The PDK used here is ASAP7 with modified .lib files: the timing, capacitance and power values were changed, while the .lef, .gds and wire RC files are unchanged. All results below are for the modified .lib, and differ from what the original PDK gives.

### config.mk
export PLATFORM = asap7
export DESIGN_NAME = inv_mix_columns_iter
export DESIGN_NICKNAME = d
export VERILOG_FILES = /design/src/rtl/aes_inv_pkg.sv /design/src/rtl/inv_mix_col_32bit.sv /design/src/rtl/inv_mix_columns_iter.sv
export SDC_FILE = /design/constraint.sdc
export NUM_CORES = 1
export LEC_CHECK = 0
export ABC_AREA = 1
export CAP_MARGIN = 10
export CORE_ASPECT_RATIO = 1.5
export CORE_MARGIN = 1.2
export CORE_UTILIZATION = 58
export CORNER = TC
export DETAILED_ROUTE_END_ITERATION = 10
export DONT_BUFFER_PORTS = 1
export GPL_TIMING_DRIVEN = 1
export PLACE_DENSITY = 0.84
export SLEW_MARGIN = 20
export SYNTH_ARGS = -nofsm -noshare
export SYNTH_HDL_FRONTEND = slang
export SYNTH_SLANG_ARGS = --single-unit
export TC_NLDM_LIB_FILES = /design/modified/asap7sc7p5t_AO_RVT_TT_nldm_211120.lib /design/modified/asap7sc7p5t_INVBUF_RVT_TT_nldm_220122.lib /design/modified/asap7sc7p5t_OA_RVT_TT_nldm_211120.lib /design/modified/asap7sc7p5t_SIMPLE_RVT_TT_nldm_211120.lib /design/modified/asap7sc7p5t_SEQ_RVT_TT_nldm_220123.lib
### constraint.sdc
# times in ps, capacitances in fF
create_clock -name clk -period 324 [get_ports clk]
set_clock_uncertainty 15 [all_clocks]
set_input_delay 64.8 -clock clk [delete_from_list [all_inputs] [get_ports clk]]
set_output_delay 64.8 -clock clk [all_outputs]
set_load 1 [all_outputs]
### src/rtl/aes_inv_pkg.sv
// Shared types, constants and GF(2^8) helpers for the AES InvMixColumns engine.
package aes_inv_pkg;

  localparam int unsigned STATE_W   = 128;
  localparam int unsigned COL_W     = 32;
  localparam int unsigned BYTE_W    = 8;
  localparam int unsigned COL_IDX_W = 2;

  typedef enum logic [1:0] {
    IDLE = 2'd0,
    RUN  = 2'd1,
    DONE = 2'd2
  } state_e;

  localparam logic [BYTE_W-1:0] COEF_E = 8'h0e;
  localparam logic [BYTE_W-1:0] COEF_B = 8'h0b;
  localparam logic [BYTE_W-1:0] COEF_D = 8'h0d;
  localparam logic [BYTE_W-1:0] COEF_9 = 8'h09;

  // One column, byte a0/b0 in the most significant position.
  typedef struct packed {
    logic [BYTE_W-1:0] b0;
    logic [BYTE_W-1:0] b1;
    logic [BYTE_W-1:0] b2;
    logic [BYTE_W-1:0] b3;
  } col_t;

  // Multiply by x modulo 0x11B.
  function automatic logic [BYTE_W-1:0] xtime(input logic [BYTE_W-1:0] a);
    return {a[BYTE_W-2:0], 1'b0} ^ (a[BYTE_W-1] ? 8'h1b : 8'h00);
  endfunction

  // Multiply by one of the four InvMixColumns coefficients via an xtime chain.
  function automatic logic [BYTE_W-1:0] gf_mul_inv(input logic [BYTE_W-1:0] a,
                                                   input logic [BYTE_W-1:0] coef);
    logic [BYTE_W-1:0] x2, x4, x8, res;
    x2  = xtime(a);
    x4  = xtime(x2);
    x8  = xtime(x4);
    res = '0;
    case (coef)
      COEF_E:  res = x8 ^ x4 ^ x2;
      COEF_B:  res = x8 ^ x2 ^ a;
      COEF_D:  res = x8 ^ x4 ^ a;
      COEF_9:  res = x8 ^ a;
      default: res = '0;
    endcase
    return res;
  endfunction

endpackage

### src/rtl/inv_mix_col_32bit.sv
// Combinational InvMixColumns transform of a single 32-bit column.
module inv_mix_col_32bit
  import aes_inv_pkg::*;
(
  input  logic [COL_W-1:0] col_i,
  output logic [COL_W-1:0] col_c_o
);

  col_t a;
  col_t b;

  assign a = col_t'(col_i);

  always_comb begin
    b.b0 = gf_mul_inv(a.b0, COEF_E) ^ gf_mul_inv(a.b1, COEF_B) ^
           gf_mul_inv(a.b2, COEF_D) ^ gf_mul_inv(a.b3, COEF_9);
    b.b1 = gf_mul_inv(a.b0, COEF_9) ^ gf_mul_inv(a.b1, COEF_E) ^
           gf_mul_inv(a.b2, COEF_B) ^ gf_mul_inv(a.b3, COEF_D);
    b.b2 = gf_mul_inv(a.b0, COEF_D) ^ gf_mul_inv(a.b1, COEF_9) ^
           gf_mul_inv(a.b2, COEF_E) ^ gf_mul_inv(a.b3, COEF_B);
    b.b3 = gf_mul_inv(a.b0, COEF_B) ^ gf_mul_inv(a.b1, COEF_D) ^
           gf_mul_inv(a.b2, COEF_9) ^ gf_mul_inv(a.b3, COEF_E);
  end

  assign col_c_o = COL_W'(b);

endmodule

### src/rtl/inv_mix_columns_iter.sv
// Iterative AES InvMixColumns: one column per clock, 128-bit valid/ready in and out.
module inv_mix_columns_iter
  import aes_inv_pkg::*;
(
  input  logic               clk,
  input  logic               rst,
  input  logic               in_valid,
  output logic               in_ready,
  input  logic [STATE_W-1:0] data_in,
  output logic               out_valid,
  input  logic               out_ready,
  output logic [STATE_W-1:0] data_out
);

  state_e               state_q, state_d;
  logic [COL_IDX_W-1:0] col_q, col_d;
  logic [STATE_W-1:0]   work_q, work_d;
  logic                 in_ready_q, out_valid_q;
  logic [COL_W-1:0]     col_sel;
  logic [COL_W-1:0]     col_mix;

  // Column currently addressed by the counter; column 0 is the top word.
  always_comb begin
    col_sel = work_q[127:96];
    case (col_q)
      2'd0: col_sel = work_q[127:96];
      2'd1: col_sel = work_q[95:64];
      2'd2: col_sel = work_q[63:32];
      2'd3: col_sel = work_q[31:0];
      default: col_sel = work_q[127:96];
    endcase
  end

  inv_mix_col_32bit u_col (
    .col_i   (col_sel),
    .col_c_o (col_mix)
  );

  always_comb begin
    state_d = state_q;
    col_d   = col_q;
    work_d  = work_q;
    case (state_q)
      IDLE: begin
        if (in_valid) begin
          work_d  = data_in;
          col_d   = '0;
          state_d = RUN;
        end
      end
      RUN: begin
        case (col_q)
          2'd0: work_d[127:96] = col_mix;
          2'd1: work_d[95:64]  = col_mix;
          2'd2: work_d[63:32]  = col_mix;
          2'd3: work_d[31:0]   = col_mix;
          default: work_d = work_q;
        endcase
        col_d = col_q + COL_IDX_W'(1);
        if (col_q == COL_IDX_W'(3)) begin
          state_d = DONE;
        end
      end
      DONE: begin
        if (out_ready) begin
          state_d = IDLE;
        end
      end
      default: state_d = IDLE;
    endcase
  end

  // Handshake flags are registered alongside the state they decode.
  always_ff @(posedge clk) begin
    if (rst) begin
      state_q     <= IDLE;
      col_q       <= '0;
      work_q      <= '0;
      in_ready_q  <= 1'b1;
      out_valid_q <= 1'b0;
    end else begin
      state_q     <= state_d;
      col_q       <= col_d;
      work_q      <= work_d;
      in_ready_q  <= (state_d == IDLE);
      out_valid_q <= (state_d == DONE);
    end
  end

  assign in_ready  = in_ready_q;
  assign out_valid = out_valid_q;
  assign data_out  = work_q;

endmodule

### asap7_excerpts/config.mk
# Some lines of asap7/config.mk
# The design's config.mk overrides what is set with ?=.
export DONT_USE_CELLS          = *x1p*_ASAP7* *xp*_ASAP7*
export DONT_USE_CELLS          += SDF* ICG*
export PLACE_DENSITY ?= 0.60
export MIN_ROUTING_LAYER       ?= M2
export MIN_CLK_ROUTING_LAYER   ?= M4
export MAX_ROUTING_LAYER       ?= M7
### asap7_excerpts/tech.lef
# Some lines of asap7/lef/asap7_tech_1x_201209.lef
LAYER M1
  TYPE ROUTING ;
  DIRECTION VERTICAL ;
  PITCH 0.036 ;
  WIDTH 0.018 ;
END M1
LAYER M2
  TYPE ROUTING ;
  DIRECTION HORIZONTAL ;
  WIDTH 0.018 ;
  PITCH 0.045 0.036 ;
END M2
LAYER M3
  TYPE ROUTING ;
  DIRECTION VERTICAL ;
  PITCH 0.036 ;
  WIDTH 0.018 ;
END M3
LAYER M4
  TYPE ROUTING ;
  DIRECTION HORIZONTAL ;
  PITCH 0.048 ;
  WIDTH 0.024 ;
END M4
LAYER M5
  TYPE ROUTING ;
  DIRECTION VERTICAL ;
  PITCH 0.048 ;
  WIDTH 0.024 ;
END M5
LAYER M6
  TYPE ROUTING ;
  DIRECTION HORIZONTAL ;
  PITCH 0.064 ;
  WIDTH 0.032 ;
END M6
LAYER M7
  TYPE ROUTING ;
  DIRECTION VERTICAL ;
  PITCH 0.064 ;
  WIDTH 0.032 ;
  TYPE ROUTING ;
  DIRECTION VERTICAL ;
END M7
# Some lines of asap7/lef/asap7sc7p5t_28_R_1x_220121a.lef
SITE asap7sc7p5t
  CLASS CORE ;
  SIZE 0.054 BY 0.270 ;
END asap7sc7p5t
### asap7_excerpts/setRC.tcl
# Some lines of asap7/setRC.tcl
# Resistance in kohm and capacitance in fF, per um of wire. Final timing uses extracted values instead.
set_layer_rc -layer M2 -resistance 4.62311E-02 -capacitance 1.84542E-01
set_layer_rc -layer M3 -resistance 3.63251E-02 -capacitance 1.53955E-01
set_layer_rc -layer M4 -resistance 2.03083E-02 -capacitance 1.89434E-01
set_layer_rc -layer M5 -resistance 1.93005E-02 -capacitance 1.71593E-01
set_layer_rc -layer M6 -resistance 1.18619E-02 -capacitance 1.76146E-01
set_layer_rc -layer M7 -resistance 1.25311E-02 -capacitance 1.47030E-01
set_wire_rc -signal -resistance 3.23151E-02 -capacitance 1.73323E-01
set_wire_rc -clock -resistance 5.13971E-02 -capacitance 1.44549E-01
### asap7_excerpts/modified/cells.lib
/* modified .lib: these are not the original PDK's values */
/* An excerpt, not the whole library; the values are the modified ones that the flow read. It holds,
   for a selection of cell families, the type with the most instances after synthesis. It also
   covers part of the worst setup path after layout. Delay tables are given for some arcs of that
   path, cut to the rows and columns near its slews and loads. Where several tables fit an arc's
   edges, the slowest sets its delay; tables that set no delay on this path are left out. Further
   tables are examples, with their first few index points only. All files have the units and
   conditions of the first. Other cells, attributes and tables are omitted. */
/* /design/modified/asap7sc7p5t_AO_RVT_TT_nldm_211120.lib (modified) */
library (asap7sc7p5t_AO_RVT_TT_nldm_211120) {
  delay_model : table_lookup;
  capacitive_load_unit (1,ff);
  leakage_power_unit : "1pW";
  time_unit : "1ps";
  voltage_unit : "1V";
  input_threshold_pct_fall : 50;
  input_threshold_pct_rise : 50;
  nom_voltage : 0.7;
  output_threshold_pct_fall : 50;
  output_threshold_pct_rise : 50;
  slew_lower_threshold_pct_fall : 10;
  slew_lower_threshold_pct_rise : 10;
  slew_upper_threshold_pct_fall : 90;
  slew_upper_threshold_pct_rise : 90;
  lu_table_template (delay_template_7x7_x1) {
    variable_1 : input_net_transition;
    variable_2 : total_output_net_capacitance;
  }
  cell (AO21x1_ASAP7_75t_R) {
    area : 0.08748;
    leakage_power () {
      value : 100.706;
    }
    pin (Y) {
      direction : output;
      function : "(A1 * A2) + (B)";
      timing () {
        related_pin : "A1";
        timing_sense : positive_unate;
        timing_type : combinational;
        cell_rise (delay_template_7x7_x1) {
          index_1 ("5, 10");
          index_2 ("0.72, 1.44");
          values ( \
            "13.1262, 15.7026", \
            "13.9984, 16.5735" \
          );
        }
      }
    }
    pin (A1) {
      direction : input;
      capacitance : 0.683911;
    }
    pin (A2) {
      direction : input;
      capacitance : 0.701125;
    }
    pin (B) {
      direction : input;
      capacitance : 0.702007;
    }
  }
}
/* /design/modified/asap7sc7p5t_INVBUF_RVT_TT_nldm_220122.lib (modified) */
library (asap7sc7p5t_INVBUF_RVT_TT_nldm_211120) {
  lu_table_template (delay_template_7x7_x1) {
    variable_1 : input_net_transition;
    variable_2 : total_output_net_capacitance;
  }
  cell (BUFx2_ASAP7_75t_R) {
    area : 0.0729;
    leakage_power () {
      value : 139.155;
    }
    pin (Y) {
      direction : output;
      function : "A";
    }
    pin (A) {
      direction : input;
      capacitance : 0.582364;
    }
  }
  cell (BUFx6f_ASAP7_75t_R) {
    area : 0.1458;
    pin (Y) {
      direction : output;
      function : "A";
      timing () {
        related_pin : "A";
        timing_sense : positive_unate;
        timing_type : combinational;
        cell_rise (delay_template_7x7_x1) {
          index_1 ("20, 40");
          index_2 ("2.88, 5.76, 11.52");
          values ( \
            "20.12, 22.5748, 26.9006", \
            "25.2045, 27.7345, 32.1078" \
          );
        }
      }
    }
    pin (A) {
      direction : input;
      capacitance : 1.31113;
    }
  }
  cell (INVx1_ASAP7_75t_R) {
    area : 0.04374;
    leakage_power () {
      value : 50.1356;
    }
    pin (Y) {
      direction : output;
      function : "!A";
    }
    pin (A) {
      direction : input;
      capacitance : 0.805906;
    }
  }
  cell (INVx3_ASAP7_75t_R) {
    area : 0.0729;
    pin (Y) {
      direction : output;
      function : "!A";
      timing () {
        related_pin : "A";
        timing_sense : negative_unate;
        timing_type : combinational;
        cell_rise (delay_template_7x7_x1) {
          index_1 ("40, 80");
          index_2 ("5.76, 11.52");
          values ( \
            "24.1326, 33.5932", \
            "32.7703, 45.9125" \
          );
        }
      }
    }
    pin (A) {
      direction : input;
      capacitance : 2.29692;
    }
  }
}
/* /design/modified/asap7sc7p5t_OA_RVT_TT_nldm_211120.lib (modified) */
library (asap7sc7p5t_OA_RVT_TT_nldm_211120) {
  lu_table_template (delay_template_7x7_x1) {
    variable_1 : input_net_transition;
    variable_2 : total_output_net_capacitance;
  }
  power_lut_template (power_template_7x7_x1) {
    variable_1 : input_transition_time;
    variable_2 : total_output_net_capacitance;
  }
  cell (OA21x2_ASAP7_75t_R) {
    area : 0.10206;
    leakage_power () {
      value : 192.048;
    }
    pin (Y) {
      direction : output;
      function : "(A1 * B) + (A2 * B)";
      internal_power () {
        related_pin : "B";
        when : "(!A1 * A2)";
        rise_power (power_template_7x7_x1) {
          index_1 ("5, 10, 20");
          index_2 ("1.44, 2.88, 5.76");
          values ( \
            "0.216256, 0.226707, 0.23731", \
            "0.211646, 0.221781, 0.232655", \
            "0.206436, 0.211128, 0.222938" \
          );
        }
      }
    }
    pin (A1) {
      direction : input;
      capacitance : 0.565778;
    }
    pin (A2) {
      direction : input;
      capacitance : 0.596589;
    }
    pin (B) {
      direction : input;
      capacitance : 0.584107;
    }
  }
  cell (OAI21x1_ASAP7_75t_R) {
    area : 0.11664;
    pin (Y) {
      direction : output;
      function : "(!A1 * !A2) + (!B)";
      timing () {
        related_pin : "A1";
        timing_sense : negative_unate;
        timing_type : combinational;
        cell_fall (delay_template_7x7_x1) {
          index_1 ("10, 20, 40, 80");
          index_2 ("2.88, 5.76");
          values ( \
            "11.9662, 18.482", \
            "13.8092, 20.4097", \
            "16.8746, 24.085", \
            "21.4045, 30.0245" \
          );
        }
      }
    }
    pin (A1) {
      direction : input;
      capacitance : 1.13465;
    }
    pin (A2) {
      direction : input;
      capacitance : 0.971547;
    }
    pin (B) {
      direction : input;
      capacitance : 1.2757;
    }
  }
}
/* /design/modified/asap7sc7p5t_SIMPLE_RVT_TT_nldm_211120.lib (modified) */
library (asap7sc7p5t_SIMPLE_RVT_TT_nldm_211120) {
  lu_table_template (delay_template_7x7_x1) {
    variable_1 : input_net_transition;
    variable_2 : total_output_net_capacitance;
  }
  power_lut_template (power_template_7x7_x1) {
    variable_1 : input_transition_time;
    variable_2 : total_output_net_capacitance;
  }
  cell (AND2x2_ASAP7_75t_R) {
    area : 0.08748;
    leakage_power () {
      value : 116.833;
    }
    pin (Y) {
      direction : output;
      function : "(A * B)";
      timing () {
        related_pin : "B";
        timing_sense : positive_unate;
        timing_type : combinational;
        cell_rise (delay_template_7x7_x1) {
          index_1 ("10, 20");
          index_2 ("1.44, 2.88, 5.76");
          values ( \
            "11.7835, 13.8025, 17.314", \
            "13.4905, 15.4946, 19.0165" \
          );
        }
      }
    }
    pin (A) {
      direction : input;
      capacitance : 0.449493;
    }
    pin (B) {
      direction : input;
      capacitance : 0.489479;
    }
  }
  cell (NAND2x1_ASAP7_75t_R) {
    area : 0.08748;
    leakage_power () {
      value : 88.4984;
    }
    pin (Y) {
      direction : output;
      function : "(!A) + (!B)";
      timing () {
        related_pin : "A";
        timing_sense : negative_unate;
        timing_type : combinational;
        cell_rise (delay_template_7x7_x1) {
          index_1 ("5, 10, 20");
          index_2 ("0.72, 1.44, 2.88");
          values ( \
            "10.9997, 14.1418, 20.2702", \
            "12.818, 16.0632, 22.1712", \
            "16.6957, 19.8798, 26.0634" \
          );
        }
      }
    }
    pin (A) {
      direction : input;
      capacitance : 1.0595;
    }
    pin (B) {
      direction : input;
      capacitance : 1.05965;
    }
  }
  cell (NOR2x1_ASAP7_75t_R) {
    area : 0.08748;
    leakage_power () {
      value : 77.9597;
    }
    pin (Y) {
      direction : output;
      function : "(!A * !B)";
      timing () {
        related_pin : "B";
        timing_sense : negative_unate;
        timing_type : combinational;
        cell_fall (delay_template_7x7_x1) {
          index_1 ("5, 10, 20");
          index_2 ("0.72, 1.44, 2.88");
          values ( \
            "5.20622, 6.95373, 10.2941", \
            "6.34262, 8.07919, 11.5114", \
            "8.17747, 10.3839, 13.9069" \
          );
        }
      }
    }
    pin (A) {
      direction : input;
      capacitance : 1.16158;
    }
    pin (B) {
      direction : input;
      capacitance : 1.17993;
    }
  }
  cell (XOR2x1_ASAP7_75t_R) {
    area : 0.17496;
    pin (Y) {
      direction : output;
      function : "(A * !B) + (!A * B)";
      timing () {
        related_pin : "B";
        timing_sense : positive_unate;
        timing_type : combinational;
        when : "!A";
        cell_rise (delay_template_7x7_x1) {
          index_1 ("10, 20, 40");
          index_2 ("1.44, 2.88, 5.76");
          values ( \
            "13.967, 17.434, 24.2215", \
            "15.6432, 19.1679, 26.0466", \
            "18.2558, 21.7539, 28.7222" \
          );
        }
      }
    }
    pin (A) {
      direction : input;
      capacitance : 1.42786;
    }
    pin (B) {
      direction : input;
      capacitance : 1.43123;
    }
  }
  cell (XOR2x2_ASAP7_75t_R) {
    area : 0.16038;
    leakage_power () {
      value : 253.653;
    }
    pin (Y) {
      direction : output;
      function : "(A * !B) + (!A * B)";
      internal_power () {
        related_pin : "B";
        when : "!A";
        rise_power (power_template_7x7_x1) {
          index_1 ("5, 10, 20");
          index_2 ("1.44, 2.88");
          values ( \
            "0.148544, 0.15319", \
            "0.146442, 0.151344", \
            "0.144351, 0.148716" \
          );
        }
      }
    }
    pin (A) {
      direction : input;
      capacitance : 0.865587;
    }
    pin (B) {
      direction : input;
      capacitance : 0.913709;
    }
  }
}
/* /design/modified/asap7sc7p5t_SEQ_RVT_TT_nldm_220123.lib (modified) */
library (asap7sc7p5t_SEQ_RVT_TT_nldm_220123) {
  lu_table_template (delay_template_7x7) {
    variable_1 : input_net_transition;
    variable_2 : total_output_net_capacitance;
  }
  power_lut_template (passive_power_template_7x1) {
    variable_1 : input_transition_time;
  }
  cell (DFFHQNx1_ASAP7_75t_R) {
    area : 0.2916;
    leakage_power () {
      value : 140.14;
    }
    pin (QN) {
      direction : output;
      function : "IQN";
    }
    pin (CLK) {
      direction : input;
      capacitance : 0.545946;
      internal_power () {
        when : "(!D * !QN)";
        fall_power (passive_power_template_7x1) {
          index_1 ("5, 10, 20");
          values ( \
            "0.390209, 0.387875, 0.383864" \
          );
        }
      }
    }
    pin (D) {
      direction : input;
      capacitance : 0.642645;
    }
    ff (IQN,IQNN) {
      clocked_on : "CLK";
      next_state : "!D";
    }
  }
  cell (DFFHQNx2_ASAP7_75t_R) {
    area : 0.30618;
    pin (QN) {
      direction : output;
      function : "IQN";
      timing () {
        related_pin : "CLK";
        timing_sense : non_unate;
        timing_type : rising_edge;
        cell_fall (delay_template_7x7) {
          index_1 ("5, 10, 20");
          index_2 ("5.76, 11.52");
          values ( \
            "74.5605, 88.6995", \
            "76.3621, 90.5028", \
            "79.7683, 93.9098" \
          );
        }
      }
    }
    pin (CLK) {
      direction : input;
      capacitance : 0.546088;
    }
    pin (D) {
      direction : input;
      capacitance : 0.642883;
    }
    ff (IQN,IQNN) {
      clocked_on : "CLK";
      next_state : "!D";
    }
  }
}
Results with the modified .lib:
# [Cells and area after synthesis, for the excerpt's cell types]
[synth_cell_usage] cell_type="OA21x2" n=237 total_area_um2=24.188
[synth_cell_usage] cell_type="XOR2x2" n=167 total_area_um2=26.783
[synth_cell_usage] cell_type="INVx1" n=160 total_area_um2=6.998
[synth_cell_usage] cell_type="DFFHQNx1" n=133 total_area_um2=38.783
[synth_cell_usage] cell_type="AO21x1" n=109 total_area_um2=9.535
[synth_cell_usage] cell_type="AND2x2" n=90 total_area_um2=7.873
[synth_cell_usage] cell_type="BUFx2" n=65 total_area_um2=4.738
[synth_cell_usage] cell_type="NOR2x1" n=52 total_area_um2=4.549
[synth_cell_usage] cell_type="XOR2x1" n=48 total_area_um2=8.398
[synth_cell_usage] cell_type="OAI21x1" n=39 total_area_um2=4.549
[synth_cell_usage] cell_type="NAND2x1" n=12 total_area_um2=1.050
[synth_cell_usage] cell_type="BUFx6f" n=6 total_area_um2=0.875
[synth_cell_usage] cell_type="INVx3" n=1 total_area_um2=0.073
[synth_cell_usage] cell_type="types not in the excerpt (13)" n=163 total_area_um2=18.867
[synth_cell_usage] cell_type="total" n=1282 total_area_um2=157.260

# [Cell delays on the worst setup path of the routed design]
# With extracted wires. A load is pins plus wire; the timer also models wire resistance, so a delay can differ from the table's value at that load.
[layout_launch] path_type="register to register" launch_clk_at_ps=93.1
[layout_path_arcs] cell_type="DFFHQNx2" pins="CLK -> QN" edge_in_out="rise -> fall" wire_delay_in_ps=0.0 input_transition_ps=17.0 load_cap_fF=6.27 cell_delay_ps=79.8 t_out_ps=173.0
[layout_path_arcs] cell_type="INVx3" pins="A -> Y" edge_in_out="fall -> rise" wire_delay_in_ps=0.4 input_transition_ps=44.4 load_cap_fF=8.29 cell_delay_ps=29.0 t_out_ps=202.3
[layout_path_arcs] cell_type="BUFx6f" pins="A -> Y" edge_in_out="rise -> rise" wire_delay_in_ps=0.5 input_transition_ps=37.2 load_cap_fF=4.64 cell_delay_ps=25.8 t_out_ps=228.6
[layout_path_arcs] cell_type="AND3x1" pins="A -> Y" edge_in_out="rise -> rise" wire_delay_in_ps=0.5 input_transition_ps=12.8 load_cap_fF=1.21 cell_delay_ps=14.9 t_out_ps=243.9
[layout_path_arcs] cell_type="NOR2x1" pins="B -> Y" edge_in_out="rise -> fall" wire_delay_in_ps=0.0 input_transition_ps=9.7 load_cap_fF=1.19 cell_delay_ps=7.4 t_out_ps=251.4
[layout_path_arcs] cell_type="AND2x4" pins="A -> Y" edge_in_out="fall -> fall" wire_delay_in_ps=0.1 input_transition_ps=9.2 load_cap_fF=8.84 cell_delay_ps=13.6 t_out_ps=265.1
[layout_path_arcs] cell_type="XOR2x1" pins="A -> Y" edge_in_out="fall -> fall" wire_delay_in_ps=2.6 input_transition_ps=14.8 load_cap_fF=4.17 cell_delay_ps=20.3 t_out_ps=288.0
[layout_path_arcs] cell_type="XOR2x2" pins="B -> Y" edge_in_out="fall -> rise" wire_delay_in_ps=0.6 input_transition_ps=20.2 load_cap_fF=3.17 cell_delay_ps=25.9 t_out_ps=314.5
[layout_path_arcs] cell_type="XOR2x1" pins="B -> Y" edge_in_out="rise -> rise" wire_delay_in_ps=0.6 input_transition_ps=13.0 load_cap_fF=4.16 cell_delay_ps=20.6 t_out_ps=335.6
[layout_path_arcs] cell_type="XOR2x1" pins="B -> Y" edge_in_out="rise -> rise" wire_delay_in_ps=0.8 input_transition_ps=28.0 load_cap_fF=2.15 cell_delay_ps=18.3 t_out_ps=354.7
[layout_path_arcs] cell_type="XOR2x1" pins="A -> Y" edge_in_out="rise -> rise" wire_delay_in_ps=0.4 input_transition_ps=16.7 load_cap_fF=2.77 cell_delay_ps=18.1 t_out_ps=373.2
[layout_path_arcs] cell_type="OAI21x1" pins="A1 -> Y" edge_in_out="rise -> fall" wire_delay_in_ps=0.7 input_transition_ps=20.2 load_cap_fF=5.39 cell_delay_ps=18.9 t_out_ps=392.7
[layout_path_arcs] cell_type="OAI21x1" pins="A2 -> Y" edge_in_out="fall -> rise" wire_delay_in_ps=1.4 input_transition_ps=36.8 load_cap_fF=0.80 cell_delay_ps=13.9 t_out_ps=408.0
[layout_path_arcs] cell_type="AND2x2" pins="B -> Y" edge_in_out="rise -> rise" wire_delay_in_ps=0.1 input_transition_ps=15.2 load_cap_fF=1.53 cell_delay_ps=12.7 t_out_ps=420.8
[layout_capture] t_arrival_ps=421.1 t_required_ps=389.4 slack_ps=-31.7

Results with the modified .lib:
==> results.sh <==
export IMPL_status="complete, but fails checks"
export IMPL_violations="negative setup slack"
export IMPL_min_period_over_period_pct=110
export IMPL_grt_overflow=0
export IMPL_synth_xor_area_share_pct=24.9
export IMPL_place_congestion=0.669
export IMPL_first_global_vias=12800
export IMPL_wl_m3_mm=2.67
export IMPL_layout_nets=1743
export IMPL_slew_headroom_pct=59.5
export IMPL_cts_made_buffers=17
export IMPL_dp_cells=1448
export IMPL_rows=74
export IMPL_fin_cells=1770
export IMPL_final_core_util_pct=72.4
export IMPL_track_usage_pct=16.9
export IMPL_synth_cell_types=26
export IMPL_synth_nets=1414
export IMPL_drt_antenna_violating_nets=0
export IMPL_crit_path_max_incr_delay_ps=80
export IMPL_cp_start_kind="register"
export IMPL_cts_tree="built"
export IMPL_netlist_instances=1282
export IMPL_vias=13700
export IMPL_rsz0062_at_grt="true"
export IMPL_hold_violations=0
export IMPL_wirelength_mm=5.13
export IMPL_wl_m2_mm=1.27
export IMPL_clockRootBuffer="BUFx4"
export IMPL_top_layer="M6"
export IMPL_port_buffers=0
export IMPL_grt_start_max_net_pins=67
export IMPL_cts_sinks=133
export IMPL_report_final_slew_viol_count=0
export IMPL_drtIter0Drc=255
export IMPL_p_leak_nw=165
export IMPL_finalSetupViolCount=128
export IMPL_synth_compound_area_share_pct=28.4
export IMPL_yosys_area_share_adder_pct=0
export IMPL_path_cells="INVx3 > BUFx6f > AND3x1 > NOR2x1 > AND2x4 > XOR2x1 > XOR2x2 > XOR2x1 > XOR2x1 > XOR2x1 > OAI21x1 > OAI21x1 > AND2x2"
export IMPL_dieWidth_um=15.8
export IMPL_critPathCaptureType="register"
export IMPL_seq_area_frac_synth_pct=24.7
export IMPL_worstPathArrival_ps=421
export IMPL_start_util_pct=58.8
export IMPL_worst_pin_slew_ps=130
export IMPL_diodes=0
export IMPL_fin_hold_ws_ps=5.11
export IMPL_dr_wl_m4_um=812
export IMPL_vdd_ir_drop_max_v=0.0117
export IMPL_clk_path_buf_depth=2
export IMPL_drtPass1Iterations=4
export IMPL_grt_pass1_wl_mm=7.35
export IMPL_yosys_area_share_simple_pct=13.5
export IMPL_viasPerCell=7.74
export IMPL_n_fill_cell=1020
export IMPL_htreeDepth=4
export IMPL_wl_per_cell_um=2.90
export IMPL_register_area_um2=38.8
export IMPL_setup_ws_ps=-31.7
export IMPL_multi_input_area_um2=106
export IMPL_area_growth_pct=23.3
export IMPL_ys_flop_type="DFFHQNx1"
export IMPL_total_power_mw=5.45
export IMPL_coreArea_um2=268
export IMPL_synth_async_reset_ratio_pct=0
export IMPL_die_height_um=22.6
export IMPL_crit_required_ps=389
export IMPL_io_pins=262
export IMPL_post_dp_hpwl_mm=3.58
export IMPL_powerDensity_nw_per_um2=28100
export IMPL_min_path_type="in2reg"
export IMPL_ys_ff_latch=133
export IMPL_synth_area_per_cell_um2=0.123
export IMPL_crit_slowest_cell="DFFHQNx2"
export IMPL_clk_pin_slew_worst_paths_ps=17
export IMPL_crit_path_frequent_cell="XOR2x1"
export IMPL_cp_max_fo=8
export IMPL_max_freq_mhz=2810
export IMPL_maxCapViolations=0
export IMPL_syn_area_um2=157
export IMPL_drc=0
export IMPL_synth_comb_area_leader="compound AO/OA/AOI/OAI gates"
export IMPL_dieArea_um2=358
export IMPL_criticalPathCategory="reg2reg"
export IMPL_yosysWarnings=1
export IMPL_insertion_delay_ps=95
export IMPL_period_needed_ps=356
export IMPL_drive_gt1_share_pct=60.5
worst max-delay path: cells and delay by family, from the launching register on:
kind | cells | cell delay (ps)
AO/OA/AOI/OAI | 2 | 33
XOR/XNOR | 5 | 103
buffers and inverters | 2 | 55
flip-flops | 1 | 80
AND/OR/NAND/NOR | 4 | 49
final cells by class:
type	instances	area share, %
clock buffer	22	2.32
clock inverter	8	0.271
inverter	163	3.81
multi-input combinational	908	54.8
sequential	133	20.0
tap	148	2.23
timing repair buffer	388	16.5
cells in the final DEF, fill, tap and decap left out, types with 21 or more instances in the layout:
cell type    n
AND2x2      82
AND2x4      21
AND3x1      55
AO21x1     109
AOI21x1     36
BUFx2      289
BUFx3       67
BUFx6f      31
DFFHQNx1   132
INVx1      150
NOR2x1      45
OA21x2     237
OAI21x1     39
XNOR2x2     24
XOR2x1      48
XOR2x2     167
what timing repair did:
item / 4_1_cts / 5_1_grt
hold buffers: 286 / 0
setup buffers: 0 / 5
hold endpoints to repair: 133 / 0
pin swaps: 21 / 17
resized for setup: 28 / 4
setup endpoints to repair: 128 / 128
cloned: 0 / 1
registers in the layout, indices dropped and copies added, names as in the netlist:
name       cells
data_out     128
in_ready       1
col_q          2
state_q        1
out_valid      1
cells in the mapped netlist, types with 36 or more instances:
library cell	instances	area, um2
OA21x2	237	24.2
XOR2x2	167	26.8
INVx1	160	7.00
DFFHQNx1	133	38.8
AO21x1	109	9.54
AND2x2	90	7.87
BUFx2	65	4.74
AND3x1	59	5.16
NOR2x1	52	4.55
XOR2x1	48	8.40
OAI21x1	39	4.55
AOI21x1	36	4.20
cells by family after synthesis:
group,after synthesis
compound gates,436
buf+inv,241
xor+xnor,240
simple gates,232
flops,133
through the flow:
step                      setup WS (ps)  instance area, um2  TNS, ps
final                             -31.7                 194    -2708
after global routing              -35.6                 194    -3299
after CTS                         -20.8                 193    -1521
after detailed placement          -24.1                 166    -1729
after global placement            -16.9                 166    -1352
after floorplan                    4.54                 157        0
routing by layer:
metal | vias up | global-route usage [%]
M5 | 4 | 7.23
M6 | 0 | 0
M4 | 333 | 6.19
M3 | 1460 | 38.2
M2 | 7192 | 30.2
M1 | 4710 | -
M7 | - | 0
power breakdown:
group / switching [mW] / internal [mW]
Clock: 0.229 / 0.293
Combinational: 2.32 / 2.10
Sequential: 0.0432 / 0.464
Total: 2.60 / 2.85
final timing paths:
check / startpoint / endpoint / slack [ps] / cells after the start
hold / removal: data_in[85] / data_out[85] / 5 / 4
hold reg to reg: state_q[0] / out_valid / 62 / 2
setup reg to reg: col_q[1] / data_out[124] / -32 / 13
setup / recovery: col_q[1] / data_out[124] / -32 / 13
(Power assumes the default switching activity.)
